--- src/rtl/outstream_ctrl.sv ---
// Frame sequencer: passes one frame of stencil beats from in_* to an AXI-stream-style sink, walking a 4-D index to place tlast.
// Optional macro OUTSTREAM_CTRL_SKID_EN inserts a registered 2-entry skid slice between in_* and t*.
module outstream_ctrl #(
    parameter int IMG_EXTENT_0 = 256,
    parameter int IMG_EXTENT_1 = 256,
    parameter int IMG_EXTENT_2 = 1,
    parameter int IMG_EXTENT_3 = 1,
    parameter int ST_EXTENT_0  = 1,
    parameter int ST_EXTENT_1  = 1,
    parameter int ST_EXTENT_2  = 1,
    parameter int ST_EXTENT_3  = 1,
    parameter int DATA_SIZE    = 8,
    localparam int DW = DATA_SIZE * ST_EXTENT_0 * ST_EXTENT_1 * ST_EXTENT_2 * ST_EXTENT_3
) (
    input  logic          clk,
    input  logic          reset,
    input  logic          start_in,
    input  logic          stop_in,
    input  logic [DW-1:0] in_data,
    input  logic          in_valid,
    output logic          in_ready,
    output logic [DW-1:0] tdata,
    output logic          tvalid,
    input  logic          tready,
    output logic          tlast,
    output logic          busy,
    output logic          done_out,
    output logic [31:0]   beat_cnt
);

    localparam int IW0 = $clog2(IMG_EXTENT_0 + 1);
    localparam int IW1 = $clog2(IMG_EXTENT_1 + 1);
    localparam int IW2 = $clog2(IMG_EXTENT_2 + 1);
    localparam int IW3 = $clog2(IMG_EXTENT_3 + 1);
    localparam logic [IW0-1:0] LAST0 = IW0'(IMG_EXTENT_0 - ST_EXTENT_0);
    localparam logic [IW1-1:0] LAST1 = IW1'(IMG_EXTENT_1 - ST_EXTENT_1);
    localparam logic [IW2-1:0] LAST2 = IW2'(IMG_EXTENT_2 - ST_EXTENT_2);
    localparam logic [IW3-1:0] LAST3 = IW3'(IMG_EXTENT_3 - ST_EXTENT_3);
    localparam logic [IW0-1:0] STEP0 = IW0'(ST_EXTENT_0);
    localparam logic [IW1-1:0] STEP1 = IW1'(ST_EXTENT_1);
    localparam logic [IW2-1:0] STEP2 = IW2'(ST_EXTENT_2);
    localparam logic [IW3-1:0] STEP3 = IW3'(ST_EXTENT_3);

    typedef enum logic [1:0] {
        S_IDLE = 2'd0,
        S_RUN  = 2'd1,
        S_DONE = 2'd2
    } state_t;

    state_t          state_r;
    logic [IW0-1:0]  idx0_r;
    logic [IW1-1:0]  idx1_r;
    logic [IW2-1:0]  idx2_r;
    logic [IW3-1:0]  idx3_r;
    logic [31:0]     beat_cnt_r;
    logic            busy_r;
    logic            done_r;

    logic            wrap0_s;
    logic            wrap1_s;
    logic            wrap2_s;
    logic            wrap3_s;
    logic            at_last_s;
    logic            adv_s;
    logic            out_xfer_s;
    logic            out_last_s;

    // Wrap detection; a unit extent yields a constant-0 index that always wraps.
    always_comb begin
        wrap0_s   = (idx0_r == LAST0);
        wrap1_s   = (idx1_r == LAST1);
        wrap2_s   = (idx2_r == LAST2);
        wrap3_s   = (idx3_r == LAST3);
        at_last_s = wrap0_s & wrap1_s & wrap2_s & wrap3_s;
    end

`ifdef OUTSTREAM_CTRL_SKID_EN
    logic [DW-1:0] tdata_r;
    logic [DW-1:0] skid_data_r;
    logic          tvalid_r;
    logic          tlast_r;
    logic          skid_valid_r;
    logic          skid_last_r;
    logic          in_ready_r;
    logic          in_final_r;
    logic          push_s;
    logic          skid_next_s;
    logic          final_next_s;
    logic          run_next_s;

    // The index advances on input acceptance; in_ready is only ever high in RUN.
    always_comb begin
        push_s       = in_valid & in_ready_r;
        adv_s        = push_s;
        out_xfer_s   = tvalid_r & tready;
        out_last_s   = tlast_r;
        skid_next_s  = (tvalid_r && !tready) ? (skid_valid_r | push_s) : 1'b0;
        final_next_s = in_final_r | (push_s & at_last_s);
        if (state_r == S_IDLE) begin
            run_next_s = start_in & ~stop_in;
        end else if (state_r == S_RUN) begin
            run_next_s = ~stop_in & ~(out_xfer_s & out_last_s);
        end else begin
            run_next_s = 1'b0;
        end
    end

    // Output register plus one skid entry; leaving RUN discards anything buffered.
    always_ff @(posedge clk or negedge reset) begin
        if (!reset) begin
            tdata_r      <= '0;
            tvalid_r     <= 1'b0;
            tlast_r      <= 1'b0;
            skid_data_r  <= '0;
            skid_valid_r <= 1'b0;
            skid_last_r  <= 1'b0;
            in_ready_r   <= 1'b0;
            in_final_r   <= 1'b0;
        end else if (!run_next_s) begin
            tvalid_r     <= 1'b0;
            tlast_r      <= 1'b0;
            skid_valid_r <= 1'b0;
            in_ready_r   <= 1'b0;
            in_final_r   <= 1'b0;
        end else begin
            if (!tvalid_r || out_xfer_s) begin
                if (skid_valid_r) begin
                    tdata_r      <= skid_data_r;
                    tlast_r      <= skid_last_r;
                    tvalid_r     <= 1'b1;
                    skid_valid_r <= 1'b0;
                end else if (push_s) begin
                    tdata_r  <= in_data;
                    tlast_r  <= at_last_s;
                    tvalid_r <= 1'b1;
                end else begin
                    tvalid_r <= 1'b0;
                    tlast_r  <= 1'b0;
                end
            end else if (push_s) begin
                skid_data_r  <= in_data;
                skid_last_r  <= at_last_s;
                skid_valid_r <= 1'b1;
            end
            in_final_r <= final_next_s;
            in_ready_r <= ~skid_next_s & ~final_next_s;
        end
    end

    assign tdata    = tdata_r;
    assign tvalid   = tvalid_r;
    assign tlast    = tlast_r;
    assign in_ready = in_ready_r;
`else
    logic run_s;

    // Zero-latency pass-through: one handshake drives both sides.
    always_comb begin
        run_s      = (state_r == S_RUN);
        out_xfer_s = in_valid & tready & run_s;
        adv_s      = out_xfer_s;
        out_last_s = at_last_s;
    end

    assign tvalid   = in_valid & run_s;
    assign in_ready = tready & run_s;
    assign tdata    = run_s ? in_data : '0;
    assign tlast    = in_valid & run_s & at_last_s;
`endif

    // Frame FSM with index walk, beat counter and registered busy/done.
    always_ff @(posedge clk or negedge reset) begin
        if (!reset) begin
            state_r    <= S_IDLE;
            idx0_r     <= '0;
            idx1_r     <= '0;
            idx2_r     <= '0;
            idx3_r     <= '0;
            beat_cnt_r <= 32'd0;
            busy_r     <= 1'b0;
            done_r     <= 1'b0;
        end else begin
            case (state_r)
                S_IDLE: begin
                    done_r <= 1'b0;
                    if (start_in && !stop_in) begin
                        state_r    <= S_RUN;
                        busy_r     <= 1'b1;
                        idx0_r     <= '0;
                        idx1_r     <= '0;
                        idx2_r     <= '0;
                        idx3_r     <= '0;
                        beat_cnt_r <= 32'd0;
                    end
                end
                S_RUN: begin
                    if (out_xfer_s) begin
                        beat_cnt_r <= beat_cnt_r + 32'd1;
                    end
                    // Abort wins over a simultaneous final beat: counted, but no done pulse.
                    if (stop_in) begin
                        state_r <= S_IDLE;
                        busy_r  <= 1'b0;
                        idx0_r  <= '0;
                        idx1_r  <= '0;
                        idx2_r  <= '0;
                        idx3_r  <= '0;
                    end else begin
                        if (adv_s) begin
                            idx0_r <= wrap0_s ? '0 : idx0_r + STEP0;
                            if (wrap0_s) begin
                                idx1_r <= wrap1_s ? '0 : idx1_r + STEP1;
                                if (wrap1_s) begin
                                    idx2_r <= wrap2_s ? '0 : idx2_r + STEP2;
                                    if (wrap2_s) begin
                                        idx3_r <= wrap3_s ? '0 : idx3_r + STEP3;
                                    end
                                end
                            end
                        end
                        if (out_xfer_s && out_last_s) begin
                            state_r <= S_DONE;
                            busy_r  <= 1'b0;
                            done_r  <= 1'b1;
                        end
                    end
                end
                S_DONE: begin
                    done_r  <= 1'b0;
                    state_r <= S_IDLE;
                end
                default: begin
                    state_r <= S_IDLE;
                    busy_r  <= 1'b0;
                    done_r  <= 1'b0;
                end
            endcase
        end
    end

    assign busy     = busy_r;
    assign done_out = done_r;
    assign beat_cnt = beat_cnt_r;

endmodule

--- config.mk ---
export PLATFORM = ihp-sg13g2
export DESIGN_NAME = outstream_ctrl
export DESIGN_NICKNAME = d
export VERILOG_FILES = /design/src/rtl/outstream_ctrl.sv
export SDC_FILE = /design/constraint.sdc
export NUM_CORES = 1
export LEC_CHECK = 0
export BUFFER_PORTS_ARGS = -buffer_cell sg13g2_buf_1
export CORE_MARGIN = 30
export CORE_UTILIZATION = 60
export DETAILED_ROUTE_END_ITERATION = 6
export PLACE_DENSITY = 0.95
export SETUP_SLACK_MARGIN = 0.05
export SYNTH_ARGS = -nofsm -noshare
export SYNTH_HDL_FRONTEND = slang
export SYNTH_SLANG_ARGS = --single-unit
--- constraint.sdc ---
create_clock -name clk -period 2.5 [get_ports clk]
set_input_delay 0.125 -clock clk [delete_from_list [all_inputs] [get_ports clk]]
set_output_delay 0.125 -clock clk [all_outputs]
set_load 0.02 [all_outputs]
After elaboration in Yosys (flattened, before gate mapping). Cells that the tools add are included.

$add $sub $neg: 5. Equality and inequality tests: 13. Muxes and demuxes: 39. Bitwise logic cells: 11. Reductions and logical operators: 13.

Operators with widths (count): $mux 9 (8); $mux 32 (2); $pmux 32 s2 (1); $pmux 9 s2 (2); $add 32x1->32 const B (1); $add 9x1->9 const B (2); $eq 9x8->1 const B (2); $mux 1 (18); $ne 3x3->1 const B (4); $reduce_and 3->1 (3); $and 1x1->1 (8); $mux 8 (1); $mux 2 (3); $ne 2x2->1 const B (3); $reduce_and 6->1 (1); $reduce_and 5->1 (1); $pmux 1 s2 (2); $pmux 2 s2 (1); $reduce_and 2->1 (2); $reduce_and 4->1 (1); $ne 3x2->1 const B (1); $not 1->1 (3); $pmux 1 s3 (1); $add 1x1->1 const B (2); other kinds (7) (8).

Flip-flop bits (word level): 56. Input port bits: 14. Output and inout bits: 45. Word-level logic and storage cells: 89.

Depth between registers and ports, before layout. Gate-level depths: netlist of the first run.

Word-level depth: 8. Gate-level depth with buffers: 7. Mapped depth without buffers: 5.

Worst setup path before layout of the first run. Ideal clock, no wire load.

Path kind: register -> register. Start point: register idx0_r[0]. End point: register done_r, in the netlist done_out. Library setup time: 0.119 ns. Data arrival time: 1.223 ns. Required time: 2.381 ns. Path slack: 1.158 ns. Cell stages (with the launch flop): 6. Path buffers: 0. Cells stage by stage: dfrbpq_1 > nand3_1 > nor3_1 > nand4_1 > nor3_1 > a21o_1.

Longest elaborated chain between the ends: 7.

Ends and longest elaborated chain: start: declaration (RTL line 51) `logic [IW0-1:0] idx0_r;`; start signal: assignment (RTL line 210) `idx0_r <= wrap0_s ? '0 : idx0_r + STEP0;`; $eq 9x8->1 (RTL line 70) `wrap0_s = (idx0_r == LAST0);`; $and 1x1->1 (3 in a row) (RTL line 74) `at_last_s = wrap0_s & wrap1_s & wrap2_s & wrap3_s;`; $logic_and 1x1->1 (RTL line 221) `if (out_xfer_s && out_last_s) begin`; $ne 2x1->1 (no line); $reduce_and 2->1 (no line); end signal: assignment (RTL line 224) `done_r <= 1'b1;`; end signal: assignment (RTL line 229) `done_r <= 1'b0;`; end signal: assignment (RTL line 235) `done_r <= 1'b0;`; end: declaration (RTL line 57) `logic done_r;`.

Every way passes these cells. A chain may end at the register's enable or synchronous reset.

Final worst setup path of the first run.
Start point: register beat_cnt_r[1], in the netlist beat_cnt[1]. End point: register beat_cnt_r[19], in the netlist beat_cnt[19].

Longest elaborated chain between the ends: 3.

Ends and longest elaborated chain: start: declaration (RTL line 55) `logic [31:0] beat_cnt_r;`; start signal: assignment (RTL line 198) `beat_cnt_r <= beat_cnt_r + 32'd1;`; $add 32x1->32 (RTL line 198); $mux 32 (RTL line 197) `if (out_xfer_s) begin`; $pmux 32 s2 (RTL line 183) `case (state_r)`.

Every way passes these cells. The select of a mux whose other input is x is not followed.

==> metrics.md, run 1 <==
| Metric | Value |
|---|---|
| Outcome | `completed` |
| Worst reg2reg path depth | `6` |
| Final number of setup-violating endpoints | `0` |
| Final hold viol count | `0` |
| Post-route worst setup slack | `0.766 ns` |
| Core Footprint | `9070 um2` |
| Synthesized net count | `385` |
| Count of antenna-violating nets left after detailed routing | `0` |
| Via count of the first global-routing pass | `2849` |
| Switching portion of total power | `18.9%` |
| Largest incremental delay on the critical path | `0.45 ns` |
| Clock network power share | `18.4%` |
| Number of search-and-repair iterations in the first detailed-routing pass | `4` |
| Final Critical Period | `1.73 ns` |
| Clock root buffer | `sg13g2_buf_4` |
| R2R Path End | `beat_cnt[19]` |
| Critical path required time | `2.62 ns` |
| Net load switching power | `0.323 mW` |
| Filler Cell Count | `439` |
| Share of post-route cells with drive strength above 1 | `2.43%` |
| Routed wire length | `11600 um` |
| Placement Setup Slack | `0.827 ns` |
| First-pass GRT wire length | `18100 um` |
| Total leakage power | `206 nW` |
| Measured slew at the worst slew-check pin | `0.491 ns` |
| Worst skew pair latency | `0.23 ns` |
| Synthesized instance count | `371` |
| Largest family of logic cells by synthesized area | `simple AND/OR/NAND/NOR gates` |
| Final GP Congestion | `0.586` |
| Maximum number of pins on one net before global-route repair | `9` |
| Number of buffers added to fix hold violations after cts | `0` |
| Clock tree from TritonCTS | `built` |
| Cts repair resizes | `0` |
| Type of the worst min-delay path | `in2async` |
| Fin. max-slew vios | `0` |
| Worst Path Max Fanout | `8` |
| Number of max-capacitance violations reported | `0` |
| Initial core utilization | `61.4%` |
| Cell-by-cell trace of the critical path | `nand4_1, nor2_1, buf_1, nand3_1, a21o_1, a21o_1` |
| DRC viols | `0` |
| Simple-gate share of the synthesized area | `30.9%` |
| First DRT Iteration DRCs | `344` |
| Part of the total power dissipated in combinational logic | `10.8%` |
| Critical Path Start | `beat_cnt[1]` |
| Buffers added on ports | `58` |
| Clock buffers created by TritonCTS | `9` |
| Synth Register Bits | `54` |
| Power share of the sequential group | `70.8%` |
| Final sum of negative setup slack | `0 ns` |
| Total number of nets in the final design | `467` |
| Share of the cycle needed by the critical path after routing | `69.4%` |
| Die extent in y | `156 um` |
| Residual overflow from global routing | `0` |
| Mux contribution to synthesized area | `0.326%` |
| Per-instance average area after synthesis | `15.0 um2` |
| CP dominant cell by count | `sg13g2_a21o_1` |
| GR Util All Layers | `6.39%` |
| Power per standard cell area | `274 nW/um2` |
| Number of antenna violations at the first check in global routing | `0` |
| Max-slew headroom at the worst pin | `80.4%` |
| Routed length per placed instance | `25.5 um` |
| Syn Std Cell Area | `5570 um2` |
| Post-synthesis sequential area ratio | `47.5%` |
| Distinct cell type count after synthesis | `25` |
| Worst Path Arrival | `1.86 ns` |
| Number of core rows | `25` |
| Slowest stage cell on the critical path | `sg13g2_nand4_1` |
| Via count | `2984` |
| Number of levels the H-tree was split into | `3` |
| Io pins | `59` |
| Highest achievable clock rate | `577 MHz` |
| Vias per std cell | `6.59` |
| Setup slack of the most critical reg-to-reg path | `0.77 ns` |
| Layout-stage area growth over the synthesis result | `11.8%` |
| Crit Reg-Reg Startpoint | `beat_cnt[1]` |
| Worst clock skew on the final layout | `0.00493 ns` |
| Top flip-flop cell by instance count after synthesis | `sg13g2_dfrbpq_1` |
| Critical path class | `reg2reg` |
| Warnings from Yosys | `1` |
| Startpoint types | `flop` |
| RSZ-0062 raised after global routing | `no` |
| N_taps | `0` |
| Maximum clock path buffer count | `2` |
| Fraction of the mapped netlist area in compound gates | `17.2%` |
| Type of element capturing the critical path | `flop` |
| Diodes inserted | `0` |
| Die area | `24400 um2` |
| Worst supply voltage drop on vdd | `0.00234 V` |
| Count of buffers added by post-CTS timing repair for setup | `0` |
| Clock edge transition at the registers on the reported setup and hold paths | `0.05 ns` |
| Pins over their fanout limit | `0` |
| Area share of xor/xnor cells in the synthesized design | `0.521%` |
| Clk sinks | `54` |
| Die width | `156 um` |
| Sum of net half-perimeters after detailed placement | `9160 um` |
| Internal power summed over all cells | `1.38 mW` |
kinds of logic after synthesis:
logic type	count (synthesis)
xor gates and xnor gates	2
buffers and inverters	31
and+or+nand+nor	184
DFF	54
muxes	1
AOI/OAI and AO/OA	99
placed cells by master, fill, tap and decap left out:
cell type,instances
sg13g2_nor4_2,2
sg13g2_nand4_1,18
sg13g2_or4_1,4
sg13g2_buf_1,87
sg13g2_nand2_1,38
sg13g2_or3_1,2
sg13g2_buf_4,9
sg13g2_and4_1,2
sg13g2_nor3_1,13
sg13g2_and3_1,4
sg13g2_a22oi_1,3
sg13g2_dfrbpq_1,54
sg13g2_and2_1,29
sg13g2_a21o_1,15
sg13g2_nand3b_1,6
sg13g2_nor4_1,8
sg13g2_xor2_1,2
sg13g2_inv_1,17
sg13g2_a21oi_1,33
sg13g2_nor2_1,17
sg13g2_o21ai_1,48
sg13g2_nand3_1,30
sg13g2_nor2b_1,6
sg13g2_mux2_1,1
sg13g2_nand2b_1,5
power by group through the flow:
stage	sequential [mW]	combinational (mW)	clock, mW
after global placement	1.22	0.181	0
after floorplan	1.23	0.108	0
after global routing	1.21	0.203	0.348
after CTS	1.21	0.185	0.323
final	1.21	0.185	0.314
after detailed placement	1.23	0.184	0
worst max-delay path, delay by kind of cell (launching register included):
kind / cells / cell delay [ns]
AOI/OAI and AO/OA: 2 / 0.26
buffers and inverters: 1 / 0.22
DFF: 1 / 0.25
and+or+nand+nor: 3 / 0.90
area by class of cell:
type | count | area, um2 | share of cell area (%)
Clock buffer | 9 | 131 | 2.10
Multi-Input combinational cell | 286 | 2720 | 43.8
Clock inverter | 2 | 10.9 | 0.175
Inverter | 15 | 81.6 | 1.31
Timing Repair Buffer | 87 | 631 | 10.1
Sequential cell | 54 | 2650 | 42.5
cell usage after synthesis (2+ instances only):
| library cell | number | area [um2] |
|---|---|---|
| sg13g2_or4_1 | 4 | 58.1 |
| sg13g2_nor2b_1 | 6 | 54.4 |
| sg13g2_xor2_1 | 2 | 29.0 |
| sg13g2_and2_1 | 29 | 263 |
| sg13g2_dfrbpq_1 | 54 | 2650 |
| sg13g2_or3_1 | 2 | 25.4 |
| sg13g2_nand3_1 | 30 | 272 |
| sg13g2_nor4_1 | 8 | 87.1 |
| sg13g2_nand3b_1 | 6 | 76.2 |
| sg13g2_o21ai_1 | 48 | 435 |
| sg13g2_nor2_1 | 17 | 123 |
| sg13g2_nand4_1 | 18 | 196 |
| sg13g2_nor4_2 | 2 | 43.5 |
| sg13g2_nand2_1 | 38 | 276 |
| sg13g2_nand2b_1 | 5 | 45.4 |
| sg13g2_a21o_1 | 15 | 191 |
| sg13g2_and4_1 | 2 | 29.0 |
| sg13g2_a22oi_1 | 3 | 32.5 |
| sg13g2_buf_1 | 15 | 109 |
| sg13g2_nor3_1 | 13 | 118 |
| sg13g2_and3_1 | 4 | 50.8 |
| sg13g2_a21oi_1 | 33 | 299 |
| sg13g2_inv_1 | 15 | 81.6 |
worst max-delay path by stage:
stage                    to  cells after the start  slack, ns
5_1_grt        beat_cnt[20]                      6       0.63
6_report       beat_cnt[19]                      6       0.77
3_5_place_dp   beat_cnt[19]                      6       0.83
4_1_cts        beat_cnt[19]                      6       0.79
2_1_floorplan      done_out                      5       1.16
3_3_place_gp   beat_cnt[19]                      6       0.95
through the flow:
stage	std cells	instance area, um2	hold slack, ns	power [mW]	util, %
2_1_floorplan	371	5570	0.222	1.34	-
3_3_place_gp	442	6080	0.282	1.40	67.0
3_5_place_dp	442	6080	0.285	1.41	67.0
4_1_cts	453	6220	0.179	1.72	68.6
5_1_grt	453	6220	0.183	1.76	68.6
6_report	453	6220	0.183	1.71	68.6
per-layer routing:
metal	track usage (%)	vias to the layer above	wire, um
Metal5	0	-	4
Metal4	0.0748	2	537
Metal3	9.39	113	5000
Metal2	17.0	1341	6010
Metal1	-	1528	-
registers in the layout, summed over array words and instances, names as in the netlist:
register,count
beat_cnt,32
busy,1
done_out,1
idx0_r,9
idx1_r,9
state_r,2
Note: power is estimated with default switching activity, not from simulation.
==> inputs of run 2 (changes only) <==
- CORE_UTILIZATION: 60 -> 57
- PLACE_DENSITY: 0.95 -> 0.91
- clock period: 2.5 -> 1.8 ns (I/O delays scaled with it)
==> run 2 against run 1 <==
  * Count of clock-buffer cells in the layout unchanged
  * Sequential cell count unchanged
  * Power up 40%
  * First-iteration DRC count down 8.1%
  * Global-route usage down 0.068 points
  * Sequential power up 39%
  * Final cell count up 1.8%
  * Wire length up 3.9%
  * Via count up 4.7%
  * Setup slack worse by 0.47 ns
  * Largest cell class unchanged
==> metrics.md, run 2 (synthesis gave the netlist of run 1 again) <==
| Metric | Value |
|---|---|
| Outcome | `completed` |
| GR Util All Layers | `6.32%` |
| Io pins | `59` |
| Maximum number of pins on one net before global-route repair | `9` |
| Total placed instance area | `6120 um2` |
| Number of levels the H-tree was split into | `3` |
| Routed length per placed instance | `26.0 um` |
| First DRT Iteration DRCs | `316` |
| Number of core rows | `26` |
| Routed length on Metal2 | `6300 um` |
| Filler Cell Count | `478` |
| Critical Path Start | `beat_cnt[0]` |
| Final Critical Period | `1.51 ns` |
| Final sum of negative setup slack | `0 ns` |
| Clock edge transition at the registers on the reported setup and hold paths | `0.05 ns` |
| N_taps | `0` |
| Most common cell after layout, fill and taps aside | `sg13g2_buf_1` |
| Via count of the first global-routing pass | `2868` |
| Clock buffers created by TritonCTS | `9` |
| Initial core utilization | `57.6%` |
| Final number of setup-violating endpoints | `0` |
| Clock root buffer | `sg13g2_buf_4` |
| Die extent in y | `159 um` |
| Total leakage power | `243 nW` |
| Worst skew pair latency | `0.24 ns` |
| Sum of net half-perimeters after detailed placement | `9340 um` |
| Share of post-route cells with drive strength above 1 | `3.25%` |
| Startpoint types | `flop` |
| Maximum clock path buffer count | `2` |
| Fin. max-slew vios | `0` |
| Worst supply voltage drop on vdd | `0.00519 V` |
| Final GP Congestion | `0.567` |
| Slowest stage cell on the critical path | `sg13g2_nand4_1` |
| Via count | `3124` |
| Number of search-and-repair iterations in the first detailed-routing pass | `4` |
| Number of buffers added to fix hold violations after cts | `0` |
| DRC viols | `0` |
| Setup slack of the most critical reg-to-reg path | `0.29 ns` |
| Worst Path Arrival | `1.63 ns` |
| Final Non-Filler Cells | `461` |
| Routed wire length | `12000 um` |
| Max-slew headroom at the worst pin | `85.3%` |
| Critical path class | `reg2reg` |
| Crit Reg-Reg Startpoint | `beat_cnt[0]` |
| Placement Setup Slack | `0.305 ns` |
| Layout-stage area growth over the synthesis result | `12.9%` |
| Clk sinks | `54` |
| Most frequent cells in the layout | `sg13g2_buf_1, sg13g2_dfrbpq_1, sg13g2_o21ai_1` |
| RSZ-0062 raised after global routing | `no` |
| Type of the worst min-delay path | `in2async` |
| Flip-flop count of the largest register after layout | `32` |
| Die area | `25200 um2` |
| Buffers added on ports | `58` |
| Pins over their fanout limit | `0` |
| Routed wire length on Metal4 | `558 um` |
| Core Footprint | `9670 um2` |
| Die width | `159 um` |
| Worst Path Max Fanout | `8` |
| Number of max-capacitance violations reported | `0` |
| Instance count after placement with tap cells included | `447` |
| Number of antenna violations at the first check in global routing | `0` |
| Diodes inserted | `0` |
| Buffers & Inverters on Critical Path | `1` |
| Measured slew at the worst slew-check pin | `0.369 ns` |
| Post-route worst setup slack | `0.293 ns` |
| Type of element capturing the critical path | `flop` |
| Total number of nets in the final design | `475` |
| Count of antenna-violating nets left after detailed routing | `0` |
| Worst clock skew on the final layout | `0.00730 ns` |
| First-pass GRT wire length | `18800 um` |
| Detailed-routed wire length on Metal3 | `5150 um` |
| Fin area | `6290 um2` |
| Power per standard cell area | `379 nW/um2` |
| Final hold viol count | `0` |
| Worst path top cell family by delay | `simple AND/OR/NAND/NOR gates` |
| Highest achievable clock rate | `664 MHz` |
| Clock tree from TritonCTS | `built` |
| Residual overflow from global routing | `0` |
| Cell-by-cell trace of the critical path | `nand4_1, buf_1, nor4_2, nand2b_1, nand3b_1, nand3_1` |
| Critical path required time | `1.92 ns` |
| Largest incremental delay on the critical path | `0.31 ns` |
| Share of the cycle needed by the critical path after routing | `83.7%` |
| Vias per std cell | `6.78` |
run 2: cell types whose count changed in the layout (fill, tap and decap cells not counted):
cell          change
sg13g2_buf_1      +4
sg13g2_buf_2      +4
run 2: timing repair:
item | CTS | global route
endpoints found under the setup margin | 0 | 1
resized for setup | 0 | 0
setup buffers | 0 | 3
run 2: power breakdown:
group | total [mW] | internal [mW] | switching (mW)
clock | 0.443 | 0.188 | 0.255
sequential | 1.68 | 1.65 | 0.0262
combinational | 0.264 | 0.0846 | 0.179
run 2: path summary, 6_finish.rpt:
kind	end	cells past startpoint
max	beat_cnt[16]	6
min	idx0_r[8]	1
max reg2reg	beat_cnt[16]	6
min reg2reg	idx1_r[8]	1
max in group asynchronous	beat_cnt[11]	3
min in group clk	state_r[1]	4
run 2: metrics by stage:
step	power (mW)	util [%]	hold WS [ns]
floorplan	1.86	-	0.187
global placement	1.95	63.3	0.279
detailed placement	1.96	63.3	0.282
CTS	2.39	64.8	0.109
global route	2.46	65.0	0.106
finish	2.39	65.0	0.125
run 2: worst register-to-register path, delay by kind of cell, from the launching register on:
family                 cells  stage delay [ns]
buffers and inverters      1             0.17
DFF                        1             0.26
and+or+nand+nor            5             0.96
run 2: area by class of cell:
class / count / area, um2 / share of cell area [%]
clock buffers: 9 / 131 / 2.08
repair buffers: 95 / 697 / 11.1
multi-input cells: 286 / 2720 / 43.3
clock inverters: 2 / 10.9 / 0.173
inverters: 15 / 81.6 / 1.30
flip-flops and latches: 54 / 2650 / 42.1
run 2: layer usage:
layer / GRT usage, % / up-vias / part of all wire (%)
Metal2: 17.0 / 1449 / 52
Metal3: 9.17 / 123 / 43
Metal5: 0 / - / 0
Metal4: 0.0351 / 0 / 4.6
Metal1: - / 1552 / -
==> inputs of run 3 (changes only) <==
- CORE_UTILIZATION: 57 -> 51
- PLACE_DENSITY: 0.91 -> 0.87
- clock period: 1.8 -> 1.2 ns (I/O delays scaled with it)
==> run 3 against run 2 <==
  * The flow now finishes with violations (setup timing)
  * Count of clock-buffer cells in the layout is 5 higher
  * Via count rose by 16%
  * Largest cell class unchanged
  * Largest power group unchanged
  * Global-route usage increased by 0.50 points
  * Combinational power up 95%
  * Clock power is 68% higher
  * Register-to-register slack worse by 0.35 ns
  * Sequential share of layout area shrank 5.4 points
  * Critical path type unchanged
  * Worst hold slack worse by 0.024 ns
  * Highest routed layer is now Metal5
  * Die area grew 7.2%
  * Setup slack worse by 0.35 ns
==> metrics.md, run 3 (synthesis gave the netlist of run 1 again) <==
| Metric | Value |
|---|---|
| Outcome | `finished, violations left` |
| Violated checks | `setup timing` |
| Via count of the first global-routing pass | `3223` |
| Slowest stage cell on the critical path | `sg13g2_dfrbpq_2` |
| Final number of setup-violating endpoints | `16` |
| Routed wire length on Metal4 | `1610 um` |
| Worst Path Arrival | `1.38 ns` |
| Filler Cell Count | `496` |
| Initial core utilization | `52.4%` |
| Measured slew at the worst slew-check pin | `0.240 ns` |
| Post-Route Hold Slack | `0.101 ns` |
| Power per standard cell area | `514 nW/um2` |
| RSZ-0062 raised after global routing | `yes` |
| Fin. max-slew vios | `0` |
| Crit Reg-Reg Startpoint | `beat_cnt[6]` |
| Highest achievable clock rate | `796 MHz` |
| Share of the cycle needed by the critical path after routing | `105%` |
| Number of antenna violations at the first check in global routing | `0` |
| Clock buffers created by TritonCTS | `9` |
| Routed length per placed instance | `26.8 um` |
| Max-slew headroom at the worst pin | `90.4%` |
| Total number of nets in the final design | `557` |
| Cell-by-cell trace of the critical path | `nand4_1, buf_2, nor4_2, buf_2, a21oi_1, o21ai_1, o21ai_1` |
| Number of core rows | `27` |
| Number of buffers added to fix hold violations after cts | `0` |
| Die extent in y | `164 um` |
| Most common cell after layout, fill and taps aside | `sg13g2_buf_1` |
| Final Non-Filler Cells | `548` |
| Clk sinks | `54` |
| First DRT Iteration DRCs | `322` |
| Flip-flop count of the largest register after layout | `32` |
| N_taps | `0` |
| Final hold viol count | `0` |
| Routed wire length | `14700 um` |
| Instance count after placement with tap cells included | `486` |
| Post-route worst setup slack | `-0.0565 ns` |
| DRC viols | `0` |
| Pins over their fanout limit | `0` |
| Worst clock skew on the final layout | `0.0141 ns` |
| Maximum number of pins on one net before global-route repair | `9` |
| Die width | `164 um` |
| First-pass GRT wire length | `21200 um` |
| Critical path class | `reg2reg` |
| GR Util All Layers | `6.82%` |
| Startpoint types | `flop` |
| Critical Path Start | `beat_cnt[6]` |
| Routed length on Metal2 | `7790 um` |
| Io pins | `59` |
| Clock tree from TritonCTS | `built` |
| Diodes inserted | `0` |
| Final GP Congestion | `0.510` |
| Hold_sp | `tready` |
| Final sum of negative setup slack | `-0.440 ns` |
| Worst supply voltage drop on vdd | `0.00745 V` |
| Type of element capturing the critical path | `flop` |
| Worst Path Max Fanout | `7` |
| Clock edge transition at the registers on the reported setup and hold paths | `0.06 ns` |
| Largest incremental delay on the critical path | `0.21 ns` |
| Number of max-capacitance violations reported | `0` |
| Final Critical Period | `1.26 ns` |
| Count of antenna-violating nets left after detailed routing | `0` |
| Overall power consumption | `3.76 mW` |
| Number of levels the H-tree was split into | `3` |
| Sum of net half-perimeters after detailed placement | `10100 um` |
| Critical path required time | `1.33 ns` |
| Worst skew pair latency | `0.24 ns` |
| Die area | `27100 um2` |
| Register area | `2690 um2` |
| Clock root buffer | `sg13g2_buf_4` |
| Residual overflow from global routing | `0` |
| Layout-stage area growth over the synthesis result | `31.6%` |
| Number of search-and-repair iterations in the first detailed-routing pass | `5` |
| Most frequent cells in the layout | `sg13g2_buf_1, sg13g2_o21ai_1, sg13g2_nand2_1` |
| Area used by multi-input combinational logic | `2920 um2` |
| Detailed-routed wire length on Metal3 | `5290 um` |
| Buffers added on ports | `58` |
| Total leakage power | `253 nW` |
| Vias per std cell | `6.64` |
| Share of post-route cells with drive strength above 1 | `20.1%` |
| Maximum clock path buffer count | `2` |
| Core Footprint | `10600 um2` |
| Type of the worst min-delay path | `in2reg` |
| Via count | `3637` |
[run 3: cell types whose count changed in the layout (fill, tap and decap cells not counted), sizes merged]
| cell | before | now |
|---|---|---|
| buf | 104 | 191 |
[run 3: what timing repair did]
action | CTS | global route
gates resized for setup | 22 | 41
endpoints found under the setup margin | 38 | 51
pin swaps | 21 | 39
setup buffers | 27 | 24
hold endpoints to repair | 0 | 0
[run 3: routing by layer]
metal / vias up / GRT usage [%] / share of wire, %
Metal1: 1728 / - / -
Metal2: 1653 / 19.4 / 53
Metal3: 254 / 8.45 / 36
Metal4: 2 / 0.776 / 11
Metal5: - / 0 / 0.041
[run 3: area by class of cell]
type | count | share of cell area, %
clock buffers | 14 | 2.28
flip-flops and latches | 54 | 36.7
inverters | 15 | 1.11
clock inverters | 2 | 0.149
multi-input cells | 286 | 39.8
repair buffers | 177 | 19.9
[run 3: critical path: cells and delay by family (launching register included)]
family / cells / cell delay (ns)
AOI/OAI and AO/OA: 3 / 0.30
buffers and inverters: 2 / 0.31
DFF: 1 / 0.21
and+or+nand+nor: 2 / 0.33
[run 3: path summary, 6_finish.rpt]
| kind | endpoint | slack, ns | cells after the start |
|---|---|---|---|
| worst min register to register | idx1_r[1] | 0.32 | 2 |
| max in group asynchronous | beat_cnt[6] | 0.69 | 3 |
| worst min-delay path | state_r[1] | 0.10 | 4 |
| worst max register to register | beat_cnt[14] | -0.06 | 7 |
| min in group asynchronous | idx1_r[1] | 0.15 | 1 |
| worst max-delay path | beat_cnt[14] | -0.06 | 7 |
[run 3: metrics by stage]
stage          instance area [um2]  util, %  setup WS (ns)
2_1_floorplan                 5670        -       -0.00786
3_3_place_gp                  6550     61.6         0.0188
3_5_place_dp                  6550     61.6        -0.0487
4_1_cts                       6980     65.7       -0.00559
5_1_grt                       7330     68.9         -0.136
6_report                      7330     68.9        -0.0565
[run 3: report_power, final]
| part | internal (mW) | switching [mW] |
|---|---|---|
| clock network | 0.329 | 0.414 |
| logic | 0.193 | 0.322 |
| registers | 2.49 | 0.0171 |
| total | 3.01 | 0.754 |
